**src/rtl/ahb_slave_if.sv**
```systemverilog
// AHB-Lite slave front end: turns accepted AHB transfers into a single local
// access handshake and returns OKAY, or a two-cycle ERROR on misalignment, local error or timeout.
module ahb_slave_if #(
   parameter int AHB_ADDR_WIDTH   = 32,
   parameter int AHB_DATA_WIDTH   = 32,
   parameter int AHB_WAIT_TIMEOUT = 6
) (
   input  logic                      ahb_clk_in,
   input  logic                      ahb_rstn_in,
   input  logic                      ahb_sel_in,
   input  logic [AHB_ADDR_WIDTH-1:0] ahb_addr_in,
   input  logic [1:0]                ahb_trans_in,
   input  logic                      ahb_write_in,
   input  logic [2:0]                ahb_size_in,
   input  logic [2:0]                ahb_burst_in,
   input  logic [AHB_DATA_WIDTH-1:0] ahb_wdata_in,
   input  logic                      ahb_ready_in,
   output logic                      ahb_readyout_out,
   output logic                      ahb_resp_out,
   output logic [AHB_DATA_WIDTH-1:0] ahb_rdata_out,
   output logic                      other_valid_out,
   output logic [AHB_ADDR_WIDTH-1:0] other_addr_out,
   output logic                      other_write_out,
   output logic [2:0]                other_size_out,
   output logic [AHB_DATA_WIDTH-1:0] other_wdata_out,
   input  logic                      other_ready_in,
   input  logic                      other_error_in,
   input  logic [AHB_DATA_WIDTH-1:0] other_rdata_in
);

   localparam int CW = $clog2(AHB_WAIT_TIMEOUT + 1);

   typedef enum logic [3:0] {
      IDLE   = 4'b0001,
      ACCESS = 4'b0010,
      ERR1   = 4'b0100,
      ERR2   = 4'b1000
   } state_e;

   state_e                    state_q, state_d;
   logic                      readyout_q, readyout_d;
   logic                      resp_q, resp_d;
   logic [AHB_DATA_WIDTH-1:0] rdata_q, rdata_d;
   logic                      valid_q, valid_d;
   logic [AHB_ADDR_WIDTH-1:0] addr_q, addr_d;
   logic                      write_q, write_d;
   logic [2:0]                size_q, size_d;
   logic [CW-1:0]             wcnt_q, wcnt_d;

   logic                      accept;
   logic                      bad_xfer;
   logic [AHB_ADDR_WIDTH-1:0] align_mask;

   // burst type and SEQ/NONSEQ distinction carry no meaning for a single-beat slave
   logic unused_ok;
   assign unused_ok = ^{ahb_burst_in, ahb_trans_in[0]};

   assign accept     = (state_q == IDLE) && ahb_sel_in && ahb_ready_in && ahb_trans_in[1];
   assign align_mask = (AHB_ADDR_WIDTH'(1) << ahb_size_in) - AHB_ADDR_WIDTH'(1);
   assign bad_xfer   = ((32'd8 << ahb_size_in) > 32'(AHB_DATA_WIDTH)) ||
                       (|(ahb_addr_in & align_mask));

   always_comb begin
      state_d    = state_q;
      readyout_d = readyout_q;
      resp_d     = resp_q;
      rdata_d    = rdata_q;
      valid_d    = valid_q;
      addr_d     = addr_q;
      write_d    = write_q;
      size_d     = size_q;
      wcnt_d     = wcnt_q;
      unique case (state_q)
         IDLE: begin
            readyout_d = 1'b1;
            resp_d     = 1'b0;
            if (accept) begin
               addr_d     = ahb_addr_in;
               write_d    = ahb_write_in;
               size_d     = ahb_size_in;
               readyout_d = 1'b0;
               if (bad_xfer) begin
                  state_d = ERR1;
                  resp_d  = 1'b1;
                  rdata_d = '0;
               end else begin
                  state_d = ACCESS;
                  valid_d = 1'b1;
                  wcnt_d  = '0;
               end
            end
         end
         ACCESS: begin
            if (other_ready_in) begin
               valid_d = 1'b0;
               if (other_error_in) begin
                  state_d = ERR1;
                  resp_d  = 1'b1;
                  rdata_d = '0;
               end else begin
                  state_d    = IDLE;
                  readyout_d = 1'b1;
                  resp_d     = 1'b0;
                  rdata_d    = write_q ? '0 : other_rdata_in;
               end
            end else begin
               wcnt_d = wcnt_q + CW'(1);
               // last permitted wait cycle: abandon the access
               if (wcnt_q == CW'(AHB_WAIT_TIMEOUT - 1)) begin
                  state_d = ERR1;
                  valid_d = 1'b0;
                  resp_d  = 1'b1;
                  rdata_d = '0;
               end
            end
         end
         ERR1: begin
            state_d    = ERR2;
            readyout_d = 1'b1;
            resp_d     = 1'b1;
         end
         ERR2: begin
            state_d    = IDLE;
            readyout_d = 1'b1;
            resp_d     = 1'b0;
         end
         default: begin
            state_d    = IDLE;
            readyout_d = 1'b1;
            resp_d     = 1'b0;
            valid_d    = 1'b0;
         end
      endcase
   end

   always_ff @(posedge ahb_clk_in or negedge ahb_rstn_in) begin
      if (!ahb_rstn_in) begin
         state_q    <= IDLE;
         readyout_q <= 1'b1;
         resp_q     <= 1'b0;
         rdata_q    <= '0;
         valid_q    <= 1'b0;
         addr_q     <= '0;
         write_q    <= 1'b0;
         size_q     <= '0;
         wcnt_q     <= '0;
      end else begin
         state_q    <= state_d;
         readyout_q <= readyout_d;
         resp_q     <= resp_d;
         rdata_q    <= rdata_d;
         valid_q    <= valid_d;
         addr_q     <= addr_d;
         write_q    <= write_d;
         size_q     <= size_d;
         wcnt_q     <= wcnt_d;
      end
   end

   assign ahb_readyout_out = readyout_q;
   assign ahb_resp_out     = resp_q;
   assign ahb_rdata_out    = rdata_q;
   assign other_valid_out  = valid_q;
   assign other_addr_out   = addr_q;
   assign other_write_out  = write_q;
   assign other_size_out   = size_q;
   assign other_wdata_out  = ahb_wdata_in;

endmodule

```
**config.mk**
```make
export PLATFORM = asap7
export DESIGN_NAME = ahb_slave_if
export DESIGN_NICKNAME = d
export VERILOG_FILES = /design/src/rtl/ahb_slave_if.sv
export SDC_FILE = /design/constraint.sdc
export NUM_CORES = 1
export LEC_CHECK = 0
export BUFFER_PORTS_ARGS = -buffer_cell BUFx2_ASAP7_75t_R
export CAP_MARGIN = 20
export CORE_UTILIZATION = 39
export CORNER = WC
export DETAILED_ROUTE_END_ITERATION = 12
export GPL_TIMING_DRIVEN = 0
export PLACE_DENSITY = 0.69
export SLEW_MARGIN = 30
export SYNTH_ARGS = -nofsm -noshare
export SYNTH_HDL_FRONTEND = slang
export SYNTH_SLANG_ARGS = --single-unit
```
**constraint.sdc**
```tcl
# times in ps, capacitances in fF
create_clock -name ahb_clk_in -period 470 [get_ports ahb_clk_in]
set_input_delay 23.5 -clock ahb_clk_in [delete_from_list [all_inputs] [get_ports ahb_clk_in]]
set_output_delay 23.5 -clock ahb_clk_in [all_outputs]
set_load 3 [all_outputs]
```
**asap7_excerpts/config.mk**
```make
# From asap7/config.mk (excerpt)
# The design's config.mk overrides what is set with ?=.
export DONT_USE_CELLS          = *x1p*_ASAP7* *xp*_ASAP7*
export DONT_USE_CELLS          += SDF* ICG*
export IO_PLACER_H             ?= M4
export IO_PLACER_V             ?= M5
export MIN_ROUTING_LAYER       ?= M2
export MIN_CLK_ROUTING_LAYER   ?= M4
export MAX_ROUTING_LAYER       ?= M7
```
**asap7_excerpts/tech.lef**
```lef
# From asap7/lef/asap7_tech_1x_201209.lef (excerpt)
LAYER M1
  TYPE ROUTING ;
  DIRECTION VERTICAL ;
  PITCH 0.036 ;
  WIDTH 0.018 ;
END M1
LAYER M2
  TYPE ROUTING ;
  DIRECTION HORIZONTAL ;
  WIDTH 0.018 ;
  PITCH 0.045 0.036 ;
END M2
LAYER M3
  TYPE ROUTING ;
  DIRECTION VERTICAL ;
  PITCH 0.036 ;
  WIDTH 0.018 ;
END M3
LAYER M4
  TYPE ROUTING ;
  DIRECTION HORIZONTAL ;
  PITCH 0.048 ;
  WIDTH 0.024 ;
END M4
LAYER M5
  TYPE ROUTING ;
  DIRECTION VERTICAL ;
  PITCH 0.048 ;
  WIDTH 0.024 ;
END M5
LAYER M6
  TYPE ROUTING ;
  DIRECTION HORIZONTAL ;
  PITCH 0.064 ;
  WIDTH 0.032 ;
END M6
LAYER M7
  TYPE ROUTING ;
  DIRECTION VERTICAL ;
  PITCH 0.064 ;
  WIDTH 0.032 ;
  TYPE ROUTING ;
  DIRECTION VERTICAL ;
END M7
# From asap7/lef/asap7sc7p5t_28_R_1x_220121a.lef (excerpt)
SITE asap7sc7p5t
  CLASS CORE ;
  SIZE 0.054 BY 0.270 ;
END asap7sc7p5t
```
**asap7_excerpts/setRC.tcl**
```tcl
# From asap7/setRC.tcl (excerpt)
# Resistance in kohm and capacitance in fF, per um of wire. Final timing uses extracted values instead.
set_layer_rc -layer M2 -resistance 4.62311E-02 -capacitance 1.84542E-01
set_layer_rc -layer M3 -resistance 3.63251E-02 -capacitance 1.53955E-01
set_layer_rc -layer M4 -resistance 2.03083E-02 -capacitance 1.89434E-01
set_layer_rc -layer M5 -resistance 1.93005E-02 -capacitance 1.71593E-01
set_layer_rc -layer M6 -resistance 1.18619E-02 -capacitance 1.76146E-01
set_layer_rc -layer M7 -resistance 1.25311E-02 -capacitance 1.47030E-01
set_wire_rc -signal -resistance 3.23151E-02 -capacitance 1.73323E-01
set_wire_rc -clock -resistance 5.13971E-02 -capacitance 1.44549E-01
```
**asap7_excerpts/cells.lib**
```liberty
/* An excerpt, not the whole library; the values are those that the flow read. It holds, for a
   selection of cell families, the type with the most instances after synthesis (run 1). It also
   covers part of the worst setup path after synthesis (run 1). Delay tables are given for some arcs
   of that path, cut to the rows and columns near its slews and loads. Of an arc's conditions, only
   those that set its delay on the path are kept. Units and nominal conditions, the same in each
   file, are given once. Other cells, attributes and tables are omitted. */
/* asap7/lib/NLDM/asap7sc7p5t_AO_RVT_SS_nldm_211120.lib.gz */
library (asap7sc7p5t_AO_RVT_SS_nldm_211120) {
  delay_model : table_lookup;
  capacitive_load_unit (1,ff);
  leakage_power_unit : "1pW";
  time_unit : "1ps";
  voltage_unit : "1V";
  nom_temperature : 100;
  nom_voltage : 0.63;
  operating_conditions (PVT_0P63V_100C) {
    process : 1;
    temperature : 100;
    voltage : 0.63;
  }
  lu_table_template (delay_template_7x7_x1) {
    variable_1 : input_net_transition;
    variable_2 : total_output_net_capacitance;
  }
  cell (AO32x1_ASAP7_75t_R) {
    area : 0.11664;
    pin (Y) {
      direction : output;
      function : "(A1 * A2 * A3) + (B1 * B2)";
      timing () {
        related_pin : "B1";
        timing_sense : positive_unate;
        timing_type : combinational;
        when : "(A1 * A2 * !A3 * B2)";
        cell_rise (delay_template_7x7_x1) {
          index_1 ("10, 20, 40");
          index_2 ("0.72, 1.44");
          values ( \
            "34.4663, 40.7022", \
            "37.7144, 43.8297", \
            "44.1145, 50.2219" \
          );
        }
      }
    }
    pin (A1) {
      direction : input;
      capacitance : 0.466978;
      rise_capacitance : 0.464106;
      fall_capacitance : 0.466978;
    }
    pin (A2) {
      direction : input;
      capacitance : 0.382854;
      rise_capacitance : 0.382854;
      fall_capacitance : 0.380172;
    }
    pin (A3) {
      direction : input;
      capacitance : 0.431154;
      rise_capacitance : 0.431154;
      fall_capacitance : 0.427334;
    }
    pin (B1) {
      direction : input;
      capacitance : 0.415392;
      rise_capacitance : 0.415392;
      fall_capacitance : 0.415157;
    }
    pin (B2) {
      direction : input;
      capacitance : 0.373094;
      rise_capacitance : 0.373094;
      fall_capacitance : 0.368904;
    }
  }
}
/* asap7/lib/NLDM/asap7sc7p5t_INVBUF_RVT_SS_nldm_220122.lib.gz */
library (asap7sc7p5t_INVBUF_RVT_SS_nldm_211120) {
  lu_table_template (delay_template_7x7_x1) {
    variable_1 : input_net_transition;
    variable_2 : total_output_net_capacitance;
  }
  cell (BUFx2_ASAP7_75t_R) {
    area : 0.0729;
    leakage_power () {
      value : 1885.9;
    }
    pin (Y) {
      direction : output;
      function : "A";
    }
    pin (A) {
      direction : input;
      capacitance : 0.5065;
      rise_capacitance : 0.5065;
      fall_capacitance : 0.506375;
    }
  }
  cell (BUFx3_ASAP7_75t_R) {
    area : 0.08748;
    pin (Y) {
      direction : output;
      function : "A";
      timing () {
        related_pin : "A";
        timing_sense : positive_unate;
        timing_type : combinational;
        cell_rise (delay_template_7x7_x1) {
          index_1 ("10, 20");
          index_2 ("1.44, 2.88, 5.76");
          values ( \
            "23.3848, 27.1437, 33.8478", \
            "27.1431, 30.8771, 37.5719" \
          );
        }
      }
    }
    pin (A) {
      direction : input;
      capacitance : 0.587707;
      rise_capacitance : 0.587656;
      fall_capacitance : 0.587707;
    }
  }
  cell (INVx1_ASAP7_75t_R) {
    area : 0.04374;
    leakage_power () {
      value : 707.158;
    }
    pin (Y) {
      direction : output;
      function : "!A";
    }
    pin (A) {
      direction : input;
      capacitance : 0.578766;
      rise_capacitance : 0.578766;
      fall_capacitance : 0.578112;
    }
  }
}
/* asap7/lib/NLDM/asap7sc7p5t_SEQ_RVT_SS_nldm_220123.lib */
library (asap7sc7p5t_SEQ_RVT_SS_nldm_220123) {
  lu_table_template (delay_template_7x7) {
    variable_1 : input_net_transition;
    variable_2 : total_output_net_capacitance;
  }
  cell (DFFASRHQNx1_ASAP7_75t_R) {
    area : 0.37908;
    leakage_power () {
      value : 4004.39;
    }
    pin (QN) {
      direction : output;
      function : "IQN";
      timing () {
        related_pin : "CLK";
        timing_sense : non_unate;
        timing_type : rising_edge;
        cell_rise (delay_template_7x7) {
          index_1 ("5, 10");
          index_2 ("2.88, 5.76, 11.52");
          values ( \
            "97.0244, 119.339, 158.132", \
            "98.8772, 121.191, 159.987" \
          );
        }
      }
    }
    pin (CLK) {
      direction : input;
      capacitance : 0.433982;
      rise_capacitance : 0.433982;
      fall_capacitance : 0.433396;
    }
    pin (D) {
      direction : input;
      capacitance : 0.527811;
      rise_capacitance : 0.527811;
      fall_capacitance : 0.521693;
    }
    pin (RESETN) {
      direction : input;
      capacitance : 0.704025;
      rise_capacitance : 0.704025;
      fall_capacitance : 0.701066;
    }
    pin (SETN) {
      direction : input;
      capacitance : 1.02641;
      rise_capacitance : 1.02641;
      fall_capacitance : 1.0259;
    }
    ff (IQN,IQNN) {
      clear : "!SETN";
      clocked_on : "CLK";
      next_state : "!D";
      preset : "!RESETN";
    }
  }
}
/* asap7/lib/NLDM/asap7sc7p5t_SIMPLE_RVT_SS_nldm_211120.lib.gz */
library (asap7sc7p5t_SIMPLE_RVT_SS_nldm_211120) {
  lu_table_template (delay_template_7x7_x1) {
    variable_1 : input_net_transition;
    variable_2 : total_output_net_capacitance;
  }
  cell (AND2x2_ASAP7_75t_R) {
    area : 0.08748;
    leakage_power () {
      value : 2258.46;
    }
    pin (Y) {
      direction : output;
      function : "(A * B)";
    }
    pin (A) {
      direction : input;
      capacitance : 0.447496;
      rise_capacitance : 0.447496;
      fall_capacitance : 0.437154;
    }
    pin (B) {
      direction : input;
      capacitance : 0.490388;
      rise_capacitance : 0.489888;
      fall_capacitance : 0.490388;
    }
  }
  cell (AND2x4_ASAP7_75t_R) {
    area : 0.1458;
    pin (Y) {
      direction : output;
      function : "(A * B)";
      timing () {
        related_pin : "B";
        timing_sense : positive_unate;
        timing_type : combinational;
        cell_rise (delay_template_7x7_x1) {
          index_1 ("40, 80");
          index_2 ("2.88, 5.76");
          values ( \
            "37.8685, 43.4613", \
            "46.6679, 52.425" \
          );
        }
      }
    }
    pin (A) {
      direction : input;
      capacitance : 0.952813;
      rise_capacitance : 0.952813;
      fall_capacitance : 0.933266;
    }
    pin (B) {
      direction : input;
      capacitance : 0.914873;
      rise_capacitance : 0.914334;
      fall_capacitance : 0.914873;
    }
  }
  cell (AND4x2_ASAP7_75t_R) {
    area : 0.11664;
    pin (Y) {
      direction : output;
      function : "(A * B * C * D)";
      timing () {
        related_pin : "D";
        timing_sense : positive_unate;
        timing_type : combinational;
        cell_rise (delay_template_7x7_x1) {
          index_1 ("20, 40, 80");
          index_2 ("1.44, 2.88, 5.76, 11.52");
          values ( \
            "55.3168, 62.7108, 74.7944, 95.4031", \
            "58.718, 66.1273, 78.1732, 98.7874", \
            "64.6228, 72.1433, 84.1994, 104.797" \
          );
        }
      }
    }
    pin (A) {
      direction : input;
      capacitance : 0.551918;
      rise_capacitance : 0.551509;
      fall_capacitance : 0.551918;
    }
    pin (B) {
      direction : input;
      capacitance : 0.510145;
      rise_capacitance : 0.510145;
      fall_capacitance : 0.500609;
    }
    pin (C) {
      direction : input;
      capacitance : 0.506516;
      rise_capacitance : 0.506516;
      fall_capacitance : 0.496073;
    }
    pin (D) {
      direction : input;
      capacitance : 0.524189;
      rise_capacitance : 0.524189;
      fall_capacitance : 0.512559;
    }
  }
}
```
; Word-level counts from Yosys, hierarchy flattened
; Cells that the tools add are included.
[word_totals]
register_bits = 78
inputBits = 111
out_inout_bits = 103
[op_classes]
addsub = 2
magnitude_cmp = 1
eq_ne = 12
shifts = 2
muxes = 32
bitwise_logic = 2
reduce_logical = 13
[ops]
columns = operator, n
row1 = 32-bit 2-to-1 mux, 6
row2 = 32-bit one-hot mux with 2 select lines, 1
row3 = 32-bit AND, 1
row4 = 32-bit by 6-bit > comparator with 1-bit output (second input constant), 1
row5 = 32-bit OR reduction, 1
row6 = 1-bit by 3-bit left shift with 32-bit output (first input constant), 1
row7 = 4-bit by 3-bit left shift with 32-bit output (first input constant), 1
row8 = 32-bit by 2-bit subtractor with 32-bit output (second input constant), 1
row9 = 3-bit 2-to-1 mux, 5
row10 = 1-bit 2-to-1 mux, 12
row11 = 4-bit 2-to-1 mux, 3
row12 = 2-bit != test (second input constant), 6
row13 = 4-bit one-hot mux with 3 select lines, 1
row14 = 4-bit AND reduction, 3
row15 = 1-bit one-hot mux with 3 select lines, 2
row16 = 3-bit one-hot mux with 2 select lines, 1
row17 = 2-bit AND reduction, 3
row18 = 4-bit by 1-bit == test with 1-bit output (second input constant), 1
row19 = 4-bit by 2-bit == test with 1-bit output (second input constant), 1
row20 = 4-bit by 3-bit == test with 1-bit output (second input constant), 1
row21 = 4-bit == test (second input constant), 1
row22 = 3-bit by 1-bit adder with 3-bit output (second input constant), 1
row23 = 3-bit == test (second input constant), 1
row24 = 1-bit logical AND, 3
row25 = 6 further kinds, 6

; Logic depth before layout (Yosys ltp)
; Gate-level depths: netlist (run 1).
[depth]
depth_word = 8
ltp_mapped = 6

; Least setup slack after synthesis (run 1)
; No wires, ideal clock.
[synth_timing]
kind = register to register
start = reg state_q[3]
end = reg rdata_q[0], in the netlist ahb_rdata_out[0]
setup_ps = 33.0
t_arrival_ps = 363.0
required_ps = 437.0
slack_ps = 74.1
stages_incl_launch_ff = 7
path_buffers = 2
period_less_slack_ps = 395.9
cell_sequence = DFFASRHQNx1 AND2x4 AND3x2 AND4x2 BUFx6f AO32x1 BUFx3
[synth_via]
elab_chain_len = 6
word_cells_on_any_way = 11
[synth_lines]
columns = item, line
row1 = from (decl), 40  ; state_e state_q, state_d;
row2 = from (signal assigned), 148  ; state_q <= state_d;
row3 = 4-bit by 1-bit == test with 1-bit output, "58, 73"
row4 = 1-bit logical AND (3 in series), 58  ; assign accept = (state_q == IDLE) && ahb_sel_in && ahb_ready_in && ahb_trans_in[1];
row5 = 2-bit != test (no line), -
row6 = 4-bit AND reduction (no line), -
row7 = to (signal assigned), 151  ; rdata_q <= rdata_d;
row8 = to (decl), 43  ; logic [AHB_DATA_WIDTH-1:0] rdata_q, rdata_d;
; Parallel ways exist; a longest one is shown, timed or not.
; A chain may end at the register's enable or synchronous reset.

; Final worst setup path (run 1)
[layout_timing]
start = reg state_q[1]
end = reg rdata_q[13], in the netlist ahb_rdata_out[13]
; Same word-level chain as after synthesis.

; Cells and area after synthesis (run 1), for the excerpt's cell types
[synth_cells_by_type]
columns = cell_type, n, total_area_um2
row1 = INVx1, 79, 3.455
row2 = DFFASRHQNx1, 78, 29.568
row3 = BUFx2, 49, 3.572
row4 = AND2x2, 41, 3.587
row5 = AO32x1, 35, 4.082
row6 = BUFx3, 32, 2.799
row7 = AND4x2, 4, 0.467
row8 = AND2x4, 1, 0.146
row9 = types not in the excerpt (20), 78, 7.713
row10 = total, 397, 55.389

; Worst setup path after synthesis (run 1), arc by arc
; No wires, ideal clock.
[synth_launch]
kind = register to register
launch_clock_arrival_ps = 0.0
[synth_arcs]
columns = cell_type, pins, edge_in_out, in_slew_ps, load_cap_fF, arc_delay_ps
row1 = DFFASRHQNx1, CLK->QN, rise->rise, 0.0, 3.74, 101.8
row2 = AND2x4, B->Y, rise->rise, 73.7, 2.59, 44.7
row3 = AND3x2, C->Y, rise->rise, 19.1, 2.64, 50.1
row4 = AND4x2, D->Y, rise->rise, 31.9, 4.19, 70.2
row5 = BUFx6f, A->Y, rise->rise, 45.8, 4.15, 35.7
row6 = AO32x1, B1->Y, rise->rise, 17.3, 0.59, 35.7
row7 = BUFx3, A->Y, rise->rise, 19.7, 0.53, 24.7
[synth_path_end]
t_arrival_ps = 363.0
required_ps = 437.0
slack_ps = 74.1

==> results.ini, run 1 <==
[final_layout]
post-route-util_pct = 61.79
final_cell_mix = BUFx2, INVx1, DFFASRHQNx1, TIEHIx1
num_antenna_cells = 0
final_common_cell = BUFx2
layout.nets = 893
final_layout_size_suffix_gt1_share_pct = 57.51
fin_area_um2 = 85.22
layout.cells.non_filler = 872
area_growth_pct = 53.86

[synth]
synth_ff_type = DFFASRHQNx1
seq_area_frac_synth_pct = 53.38
ys_warn_count = 1
synth_cell_types = 28
async_reset_ff_share_pct = 100.0
syn_inst = 397
synth_top_area_cell = DFFASRHQNx1
synth_seq_cells = 78
syn_area_um2 = 55.39
synth_area_leaders = DFFASRHQNx1, AO32x1, AND2x2, AO21x1, BUFx2
syn_avg_cell_area_um2 = 0.1395
synth_top_area_share_pct = 53.38

[detailed_routing]
routedWlPerCell_um = 1.624
routed_via_density = 5.716
drc = 0
drtIter0Drc = 117
vias = 4984
firstDrtPassIters = 6
routed_wl_um = 1416
antenna_left = 0

[die]
die_h_um = 13.92
dieWidth_um = 13.92
core.rowCount = 43
start_util_pct = 40.16
io_pins = 214
core_area_um2 = 137.9
die_area_um2 = 193.7

[clock_tree]
cts_tree = done
cts.clk_slew.worst_paths_ps = 33
clk_path_buf_depth = 2
htreeDepth = 3
numCtsBuffers = 9
cts_root_buf = BUFx4
clock_sinks = 78
clk_latency_ps = 92

[critical_path]
r2r-end = ahb_rdata_out[13]
worst-path-max-fanout = 10
r2r_start = state_q[1]
critical_path_arrival_ps = 508
critical_path_required_ps = 534
start_kind = register
path_class = register to register
critPathLaunch = state_q[1]
rr_worst_depth = 6
r2r_setup_slack_ps = 26
critical_path.endpoint = ahb_rdata_out[13]
critPathCaptureType = register

[placement]
dp_hpwl_um = 1031
dp.cells = 739
portBuffers = 177
gp_routability_congestion = 0.5540
pre_cts_slack_ps = 37.91
placed_cell_area_um2 = 74.85

[sta]
min_period_over_period_pct = 94.45
setup_violations = 0
slew_headroom_pct = 47.10
finClkSkew_ps = 5.517
fmax_mhz = 2253
setup_tns_ps = 0
tightest_slew_ps = 169.3
slew_violations = 0
setup_slack_ps = 26.07
hold_viol = 0
rsz0062_at_grt = false
fin_crit_ps = 443.9

[grt]
track_usage_pct = 8.983
grt.overflow.total = 0
grt_max_degree = 28
grt_pass1_vias = 4997
grt_pass1_wl_um = 2240

[power]
power_leakage_nw = 977.8
max-vdd-ir-drop_uv = 1944
p_per_area_nw_per_um2 = 6475

[status]
status = finished clean

[flow_run]
maxCapViolations = 0

[worst_hold_path]
hold_path_class = primary input to register

## power breakdown
part / internal [mW] / leakage (nW) / switching, mW / total, mW
clock: 0.0524 / 29.9 / 0.0479 / 0.100
sequential: 0.178 / 161 / 0.0155 / 0.194
combinational: 0.132 / 787 / 0.126 / 0.258
## cell type report
cell class,count,area (um^2)
well taps,86,2.508
inverters,79,3.455
repair buffers,297,22.19
clock buffers,15,1.764
multi-input cells,155,15.51
tie cells,78,3.412
fillers,730,52.71
plain buffers,84,6.809
flip-flops and latches,78,29.57
## synth_stat cells, types with 3 or more instances
| master | count |
|---|---|
| BUFx6f | 3 |
| AO21x1 | 41 |
| AND2x2 | 41 |
| INVx1 | 79 |
| BUFx2 | 49 |
| AND4x2 | 4 |
| BUFx3 | 32 |
| AND3x1 | 4 |
| OR3x1 | 6 |
| DFFASRHQNx1 | 78 |
| AO32x1 | 35 |
| NAND2x1 | 4 |
## critical path, cell delays in order, from the launching register on
cell         delay (ps)
DFFASRHQNx1         123
INVx1                39
AND3x2               61
AND4x2               81
BUFx6f               42
AO32x1               40
BUFx3                26
## routing by layer
layer / track usage, % / vias up / wire length [um]
M7: 0 / - / 0
M6: 0 / 0 / 0
M5: 5.394 / 0 / 124
M4: 3.570 / 140 / 154
M3: 17.99 / 355 / 676
M2: 17.43 / 2570 / 460
M1: - / 1919 / -
## kinds of logic (layout without fill, tap and decap cells)
family / count (synthesis) / in the layout / synth area share [%]
other: 1 / 78 / 0.07897
XOR/XNOR: 1 / 1 / 0.2895
AO/OA/AOI/OAI: 89 / 89 / 16.93
flip-flops: 78 / 78 / 53.38
AND/OR/NAND/NOR: 65 / 65 / 10.79
buffers and inverters: 163 / 475 / 18.53
## per-stage QoR
step / hold WS (ps) / total power [mW]
floorplan: -19.34 / 0.3677
finish: 6.532 / 0.5518
global route: 0.3251 / 0.5730
detailed placement: 42.39 / 0.4417
global placement: 59.74 / 0.4371
CTS: 0.3526 / 0.5533
## state kept, by name, indices dropped and copies added (netlist names)
signal	flops
ahb_rdata_out	32
other_addr_out	32
state_q	4
other_size_out	3
wcnt_q	3
ahb_readyout_out	1
ahb_resp_out	1
other_valid_out	1
other_write_out	1
## worst min-delay path by stage
stage                         end          startpoint  depth (start not counted)
2_1_floorplan    ahb_readyout_out         ahb_rstn_in                          0
4_1_cts          ahb_readyout_out      other_ready_in                          4
3_3_place_gp   other_addr_out[18]     ahb_addr_in[18]                          2
3_5_place_dp    ahb_rdata_out[11]         ahb_rstn_in                          1
5_1_grt         ahb_rdata_out[14]  other_rdata_in[14]                          4
6_report        ahb_rdata_out[19]  other_rdata_in[19]                          4
## timing repair
action,4_1_cts,5_1_grt
hold buffers,105,13
gates resized for setup,0,0
setup endpoints to repair,0,0
setup buffers,0,0
hold endpoints to repair,148,13
No activity file was read; power rests on OpenSTA's default activity.
==> run 2, diff against run 1 <==
Settings changed: PLACE_DENSITY 0.69 to not set, PLACE_DENSITY_LB_ADDON set to 0.1.
==> results.ini, run 2 (synthesis gave the netlist of run 1 again) <==
[sta]
min_period_over_period_pct = 94.57
fmax_mhz = 2250
whs_ps = 6.809
setup_violations = 0
hold_viol = 0
rsz0062_at_grt = false
finClkSkew_ps = 5.932
fin_crit_ps = 444.5
slew_violations = 0
tightest_slew_ps = 129.6
setup_tns_ps = 0
slew_headroom_pct = 59.51

[critical_path]
critPathCaptureType = register
path_class = register to register
r2r_start = state_q[1]
critical_path_arrival_ps = 508
r2r_setup_slack_ps = 26
critical_path_required_ps = 533
start_kind = register
rr_worst_depth = 6
worst-path-max-fanout = 10
r2r-end = ahb_rdata_out[14]

[worst_hold_path]
whs_endpoint = ahb_rdata_out[16]
hold_path_class = primary input to register
min_path_cells = 4
hold_start = other_rdata_in[16]

[clock_tree]
cts_resized = 0
postCtsSetupBuffers = 0
numCtsBuffers = 9
cts_tree = done
clk_latency_ps = 92
cts_root_buf = BUFx4
clk_path_buf_depth = 2
cts.clk_slew.worst_paths_ps = 35
clock_sinks = 78
htreeDepth = 3

[placement]
dp_hpwl_um = 999.4
gp_routability_congestion = 0.5631
portBuffers = 177

[die]
die_area_um2 = 193.7
core.rowCount = 43
io_pins = 214
die_h_um = 13.92
start_util_pct = 40.16
core_area_um2 = 137.9
dieWidth_um = 13.92

[power]
p_per_area_nw_per_um2 = 6516
p_total_mw = 0.5560
max-vdd-ir-drop_uv = 2081
power_leakage_nw = 980.3

[grt]
grt_pass1_vias = 4920
grt.overflow.total = 0
grt_max_degree = 31
grt_pass1_wl_um = 2176
track_usage_pct = 8.691

[detailed_routing]
drc = 0
drtIter0Drc = 122
firstDrtPassIters = 4
antenna_left = 0
routed_wl_um = 1376
routed_via_density = 5.641
vias = 4919
routedWlPerCell_um = 1.578

[flow_run]
maxCapViolations = 0

[final_layout]
post-route-util_pct = 61.86
num_antenna_cells = 0
layout.nets = 892
final_layout_size_suffix_gt1_share_pct = 57.51
area_growth_pct = 54.04
final_common_cell = BUFx2
final_cell_mix = BUFx2, INVx1, DFFASRHQNx1, TIEHIx1

[status]
status = finished clean

[run 2: changes by cell type in the layout (fill, tap and decap cells not counted)]
| cell | previous run | this run |
|---|---|---|
| INVx3 | 0 | 2 |
| BUFx2 | 345 | 342 |
| BUFx8 | 4 | 5 |
[run 2: area by class of cell]
class,count,area (um^2)
plain buffers,84,6.809
tie cells,78,3.412
well taps,86,2.508
clock inverters,2,0.1458
inverters,79,3.455
multi-input cells,155,15.51
fillers,752,52.60
repair buffers,296,22.12
clock buffers,14,1.793
flip-flops and latches,78,29.57
[run 2: worst max path at each step]
stage / from / endpoint / slack (ps) / cells past startpoint
CTS: state_q[1] / ahb_rdata_out[14] / 31 / 6
finish: state_q[1] / ahb_rdata_out[14] / 26 / 6
floorplan: state_q[3] / ahb_rdata_out[0] / 74 / 6
detailed placement: state_q[1] / ahb_rdata_out[14] / 38 / 6
global placement: state_q[3] / ahb_rdata_out[14] / 43 / 6
global route: state_q[1] / ahb_rdata_out[14] / 12 / 6
[run 2: timing repair]
action | in CTS | in global routing
hold buffers | 106 | 11
hold endpoints to repair | 148 | 11
setup endpoints to repair | 0 | 0
[run 2: worst max-delay path, stage by stage, from the launching register on]
cell and delay [ps]:
DFFASRHQNx1 125, INVx1 38, AND3x2 61, AND4x2 81, BUFx6f 42, AO32x1 40
BUFx3 26
[run 2: power by group]
| group | switching [mW] | total, mW | leakage (nW) | internal, mW |
|---|---|---|---|---|
| Sequential | 0.0151 | 0.193 | 161 | 0.178 |
| Combinational | 0.125 | 0.257 | 786 | 0.131 |
| Clock | 0.0498 | 0.106 | 33.5 | 0.0561 |
| Total | 0.190 | 0.556 | 980 | 0.365 |
[run 2: per-stage QoR]
stage	worst slack, ps	instances	area, um^2
2_1_floorplan	74.06	474	58.76
3_3_place_gp	43.34	737	74.17
3_5_place_dp	38.35	739	74.85
4_1_cts	31.07	861	84.52
5_1_grt	11.89	872	85.32
6_report	25.51	872	85.32
[run 2: per-layer routing]
metal	global-route usage (%)	share of wire [%]	wire length (um)
M3	16.95	46	627
M5	4.302	7.6	104
M4	4.657	12	162
M6	0	0	0
M2	17.11	35	482
M7	0	0	0
==> run 3, diff against run 2 <==
==> constraint.sdc (replaced) <==
# times in ps, capacitances in fF
create_clock -name ahb_clk_in -period 470 [get_ports ahb_clk_in]
set_input_delay 70.5 -clock ahb_clk_in [delete_from_list [all_inputs] [get_ports ahb_clk_in]]
set_output_delay 70.5 -clock ahb_clk_in [all_outputs]
set_load 3 [all_outputs]
==> results.ini, run 3 (synthesis gave the netlist of run 1 again) <==
[status]
status = finished clean

[power]
power_leakage_nw = 901.8
p_per_area_nw_per_um2 = 6893
max-vdd-ir-drop_uv = 1944

[detailed_routing]
vias = 4470
firstDrtPassIters = 3
antenna_left = 0
routedWlPerCell_um = 1.639
routed_via_density = 5.665
drtIter0Drc = 147
drc = 0
routed_wl_um = 1293

[sta]
slew_headroom_pct = 72.70
finClkSkew_ps = 6.001
hold_viol = 0
setup_tns_ps = 0
fin_crit_ps = 441.9
whs_ps = 17.77
slew_violations = 0
tightest_slew_ps = 87.36
fmax_mhz = 2263
rsz0062_at_grt = false
min_period_over_period_pct = 94.03
setup_slack_ps = 28.05
setup_violations = 0

[die]
core.rowCount = 43
die_area_um2 = 193.7
core_area_um2 = 137.9
start_util_pct = 40.16
io_pins = 214
dieWidth_um = 13.92
die_h_um = 13.92

[critical_path]
cp_cell_sequence = INVx1 > AND3x2 > AND4x2 > BUFx6f > AO32x1 > BUFx3
rr_worst_depth = 6
critPathCaptureType = register
start_kind = register
worst-path-max-fanout = 10
critical_path_required_ps = 534
slowest_stage = DFFASRHQNx1
critical_path_arrival_ps = 506
slowest_delay_ps = 125
path_class = register to register

[clock_tree]
clk_path_buf_depth = 2
clock_sinks = 78
cts_root_buf = BUFx4
numCtsBuffers = 9
cts.clk_slew.worst_paths_ps = 35
cts_resized = 0
htreeDepth = 3
clk_latency_ps = 92
cts_tree = done

[grt]
grt_pass1_wl_um = 1998
grt_max_degree = 31
grt.overflow.total = 0
grt_pass1_vias = 4377
track_usage_pct = 8.045

[placement]
portBuffers = 177
gp_routability_congestion = 0.5631
pre_cts_slack_ps = 38.35
placed_cell_area_um2 = 74.85
dp_hpwl_um = 999.4

[final_layout]
layout.nets = 809
post-route-util_pct = 57.47
area_growth_pct = 43.12
fin_area_um2 = 79.27
num_antenna_cells = 0
final_layout_size_suffix_gt1_share_pct = 52.49
final_cell_mix = BUFx2, INVx1, DFFASRHQNx1, TIEHIx1
final_common_cell = BUFx2

[flow_run]
maxCapViolations = 0

[worst_hold_path]
hold_path_class = primary input to async pin

-- run 3: cell types whose count changed in the layout (fill, tap and decap cells not counted), sizes merged --
cell  change
BUF      -83
-- run 3: cell type report --
cell class | count | area (um^2)
tie cells | 78 | 3.412
fillers | 762 | 58.66
flip-flops and latches | 78 | 29.57
plain buffers | 84 | 6.809
inverters | 79 | 3.455
repair buffers | 213 | 16.07
clock buffers | 14 | 1.793
multi-input cells | 155 | 15.51
clock inverters | 2 | 0.1458
well taps | 86 | 2.508
-- run 3: final timing paths --
path,startpoint,endpoint,slack (ps)
min in group ahb_clk_in,other_rdata_in[18],ahb_rdata_out[18],26
hold reg to reg,ahb_readyout_out,ahb_readyout_out,86
hold / removal,ahb_rstn_in,other_addr_out[17],18
setup reg to reg,state_q[1],ahb_rdata_out[14],28
setup / recovery,state_q[1],ahb_rdata_out[14],28
max in group asynchronous,ahb_rstn_in,state_q[0],360
-- run 3: critical path, delay by kind of cell, from the launching register on --
kind / cells / cell delay (ps)
simple gates: 2 / 141
compound gates: 1 / 40
buf+inv: 3 / 106
flops: 1 / 125
-- run 3: per-layer routing --
| layer | GRT usage [%] | part of all wire [%] | wire (um) | up-vias |
|---|---|---|---|---|
| M2 | 16.67 | 36 | 471 | 2294 |
| M4 | 4.432 | 11 | 148 | 119 |
| M7 | 0 | 0 | 0 | - |
| M3 | 14.43 | 43 | 559 | 305 |
| M5 | 4.645 | 8.7 | 113 | 0 |
| M1 | - | - | - | 1752 |
| M6 | 0 | 0 | 0 | 0 |
-- run 3: power by group --
group          switching, mW  internal, mW
clock network         0.0504        0.0561
registers             0.0151         0.178
logic                  0.121         0.125
total                  0.187         0.359
-- run 3: timing repair --
action,CTS,global route
hold buffers,3,31
endpoints found under the hold margin,19,31
setup buffers,0,0
-- run 3: stage by stage --
step,total power [mW],instances
floorplan,0.3677,474
global placement,0.4374,737
detailed placement,0.4403,739
CTS,0.5476,758
global route,0.5688,789
finish,0.5464,789
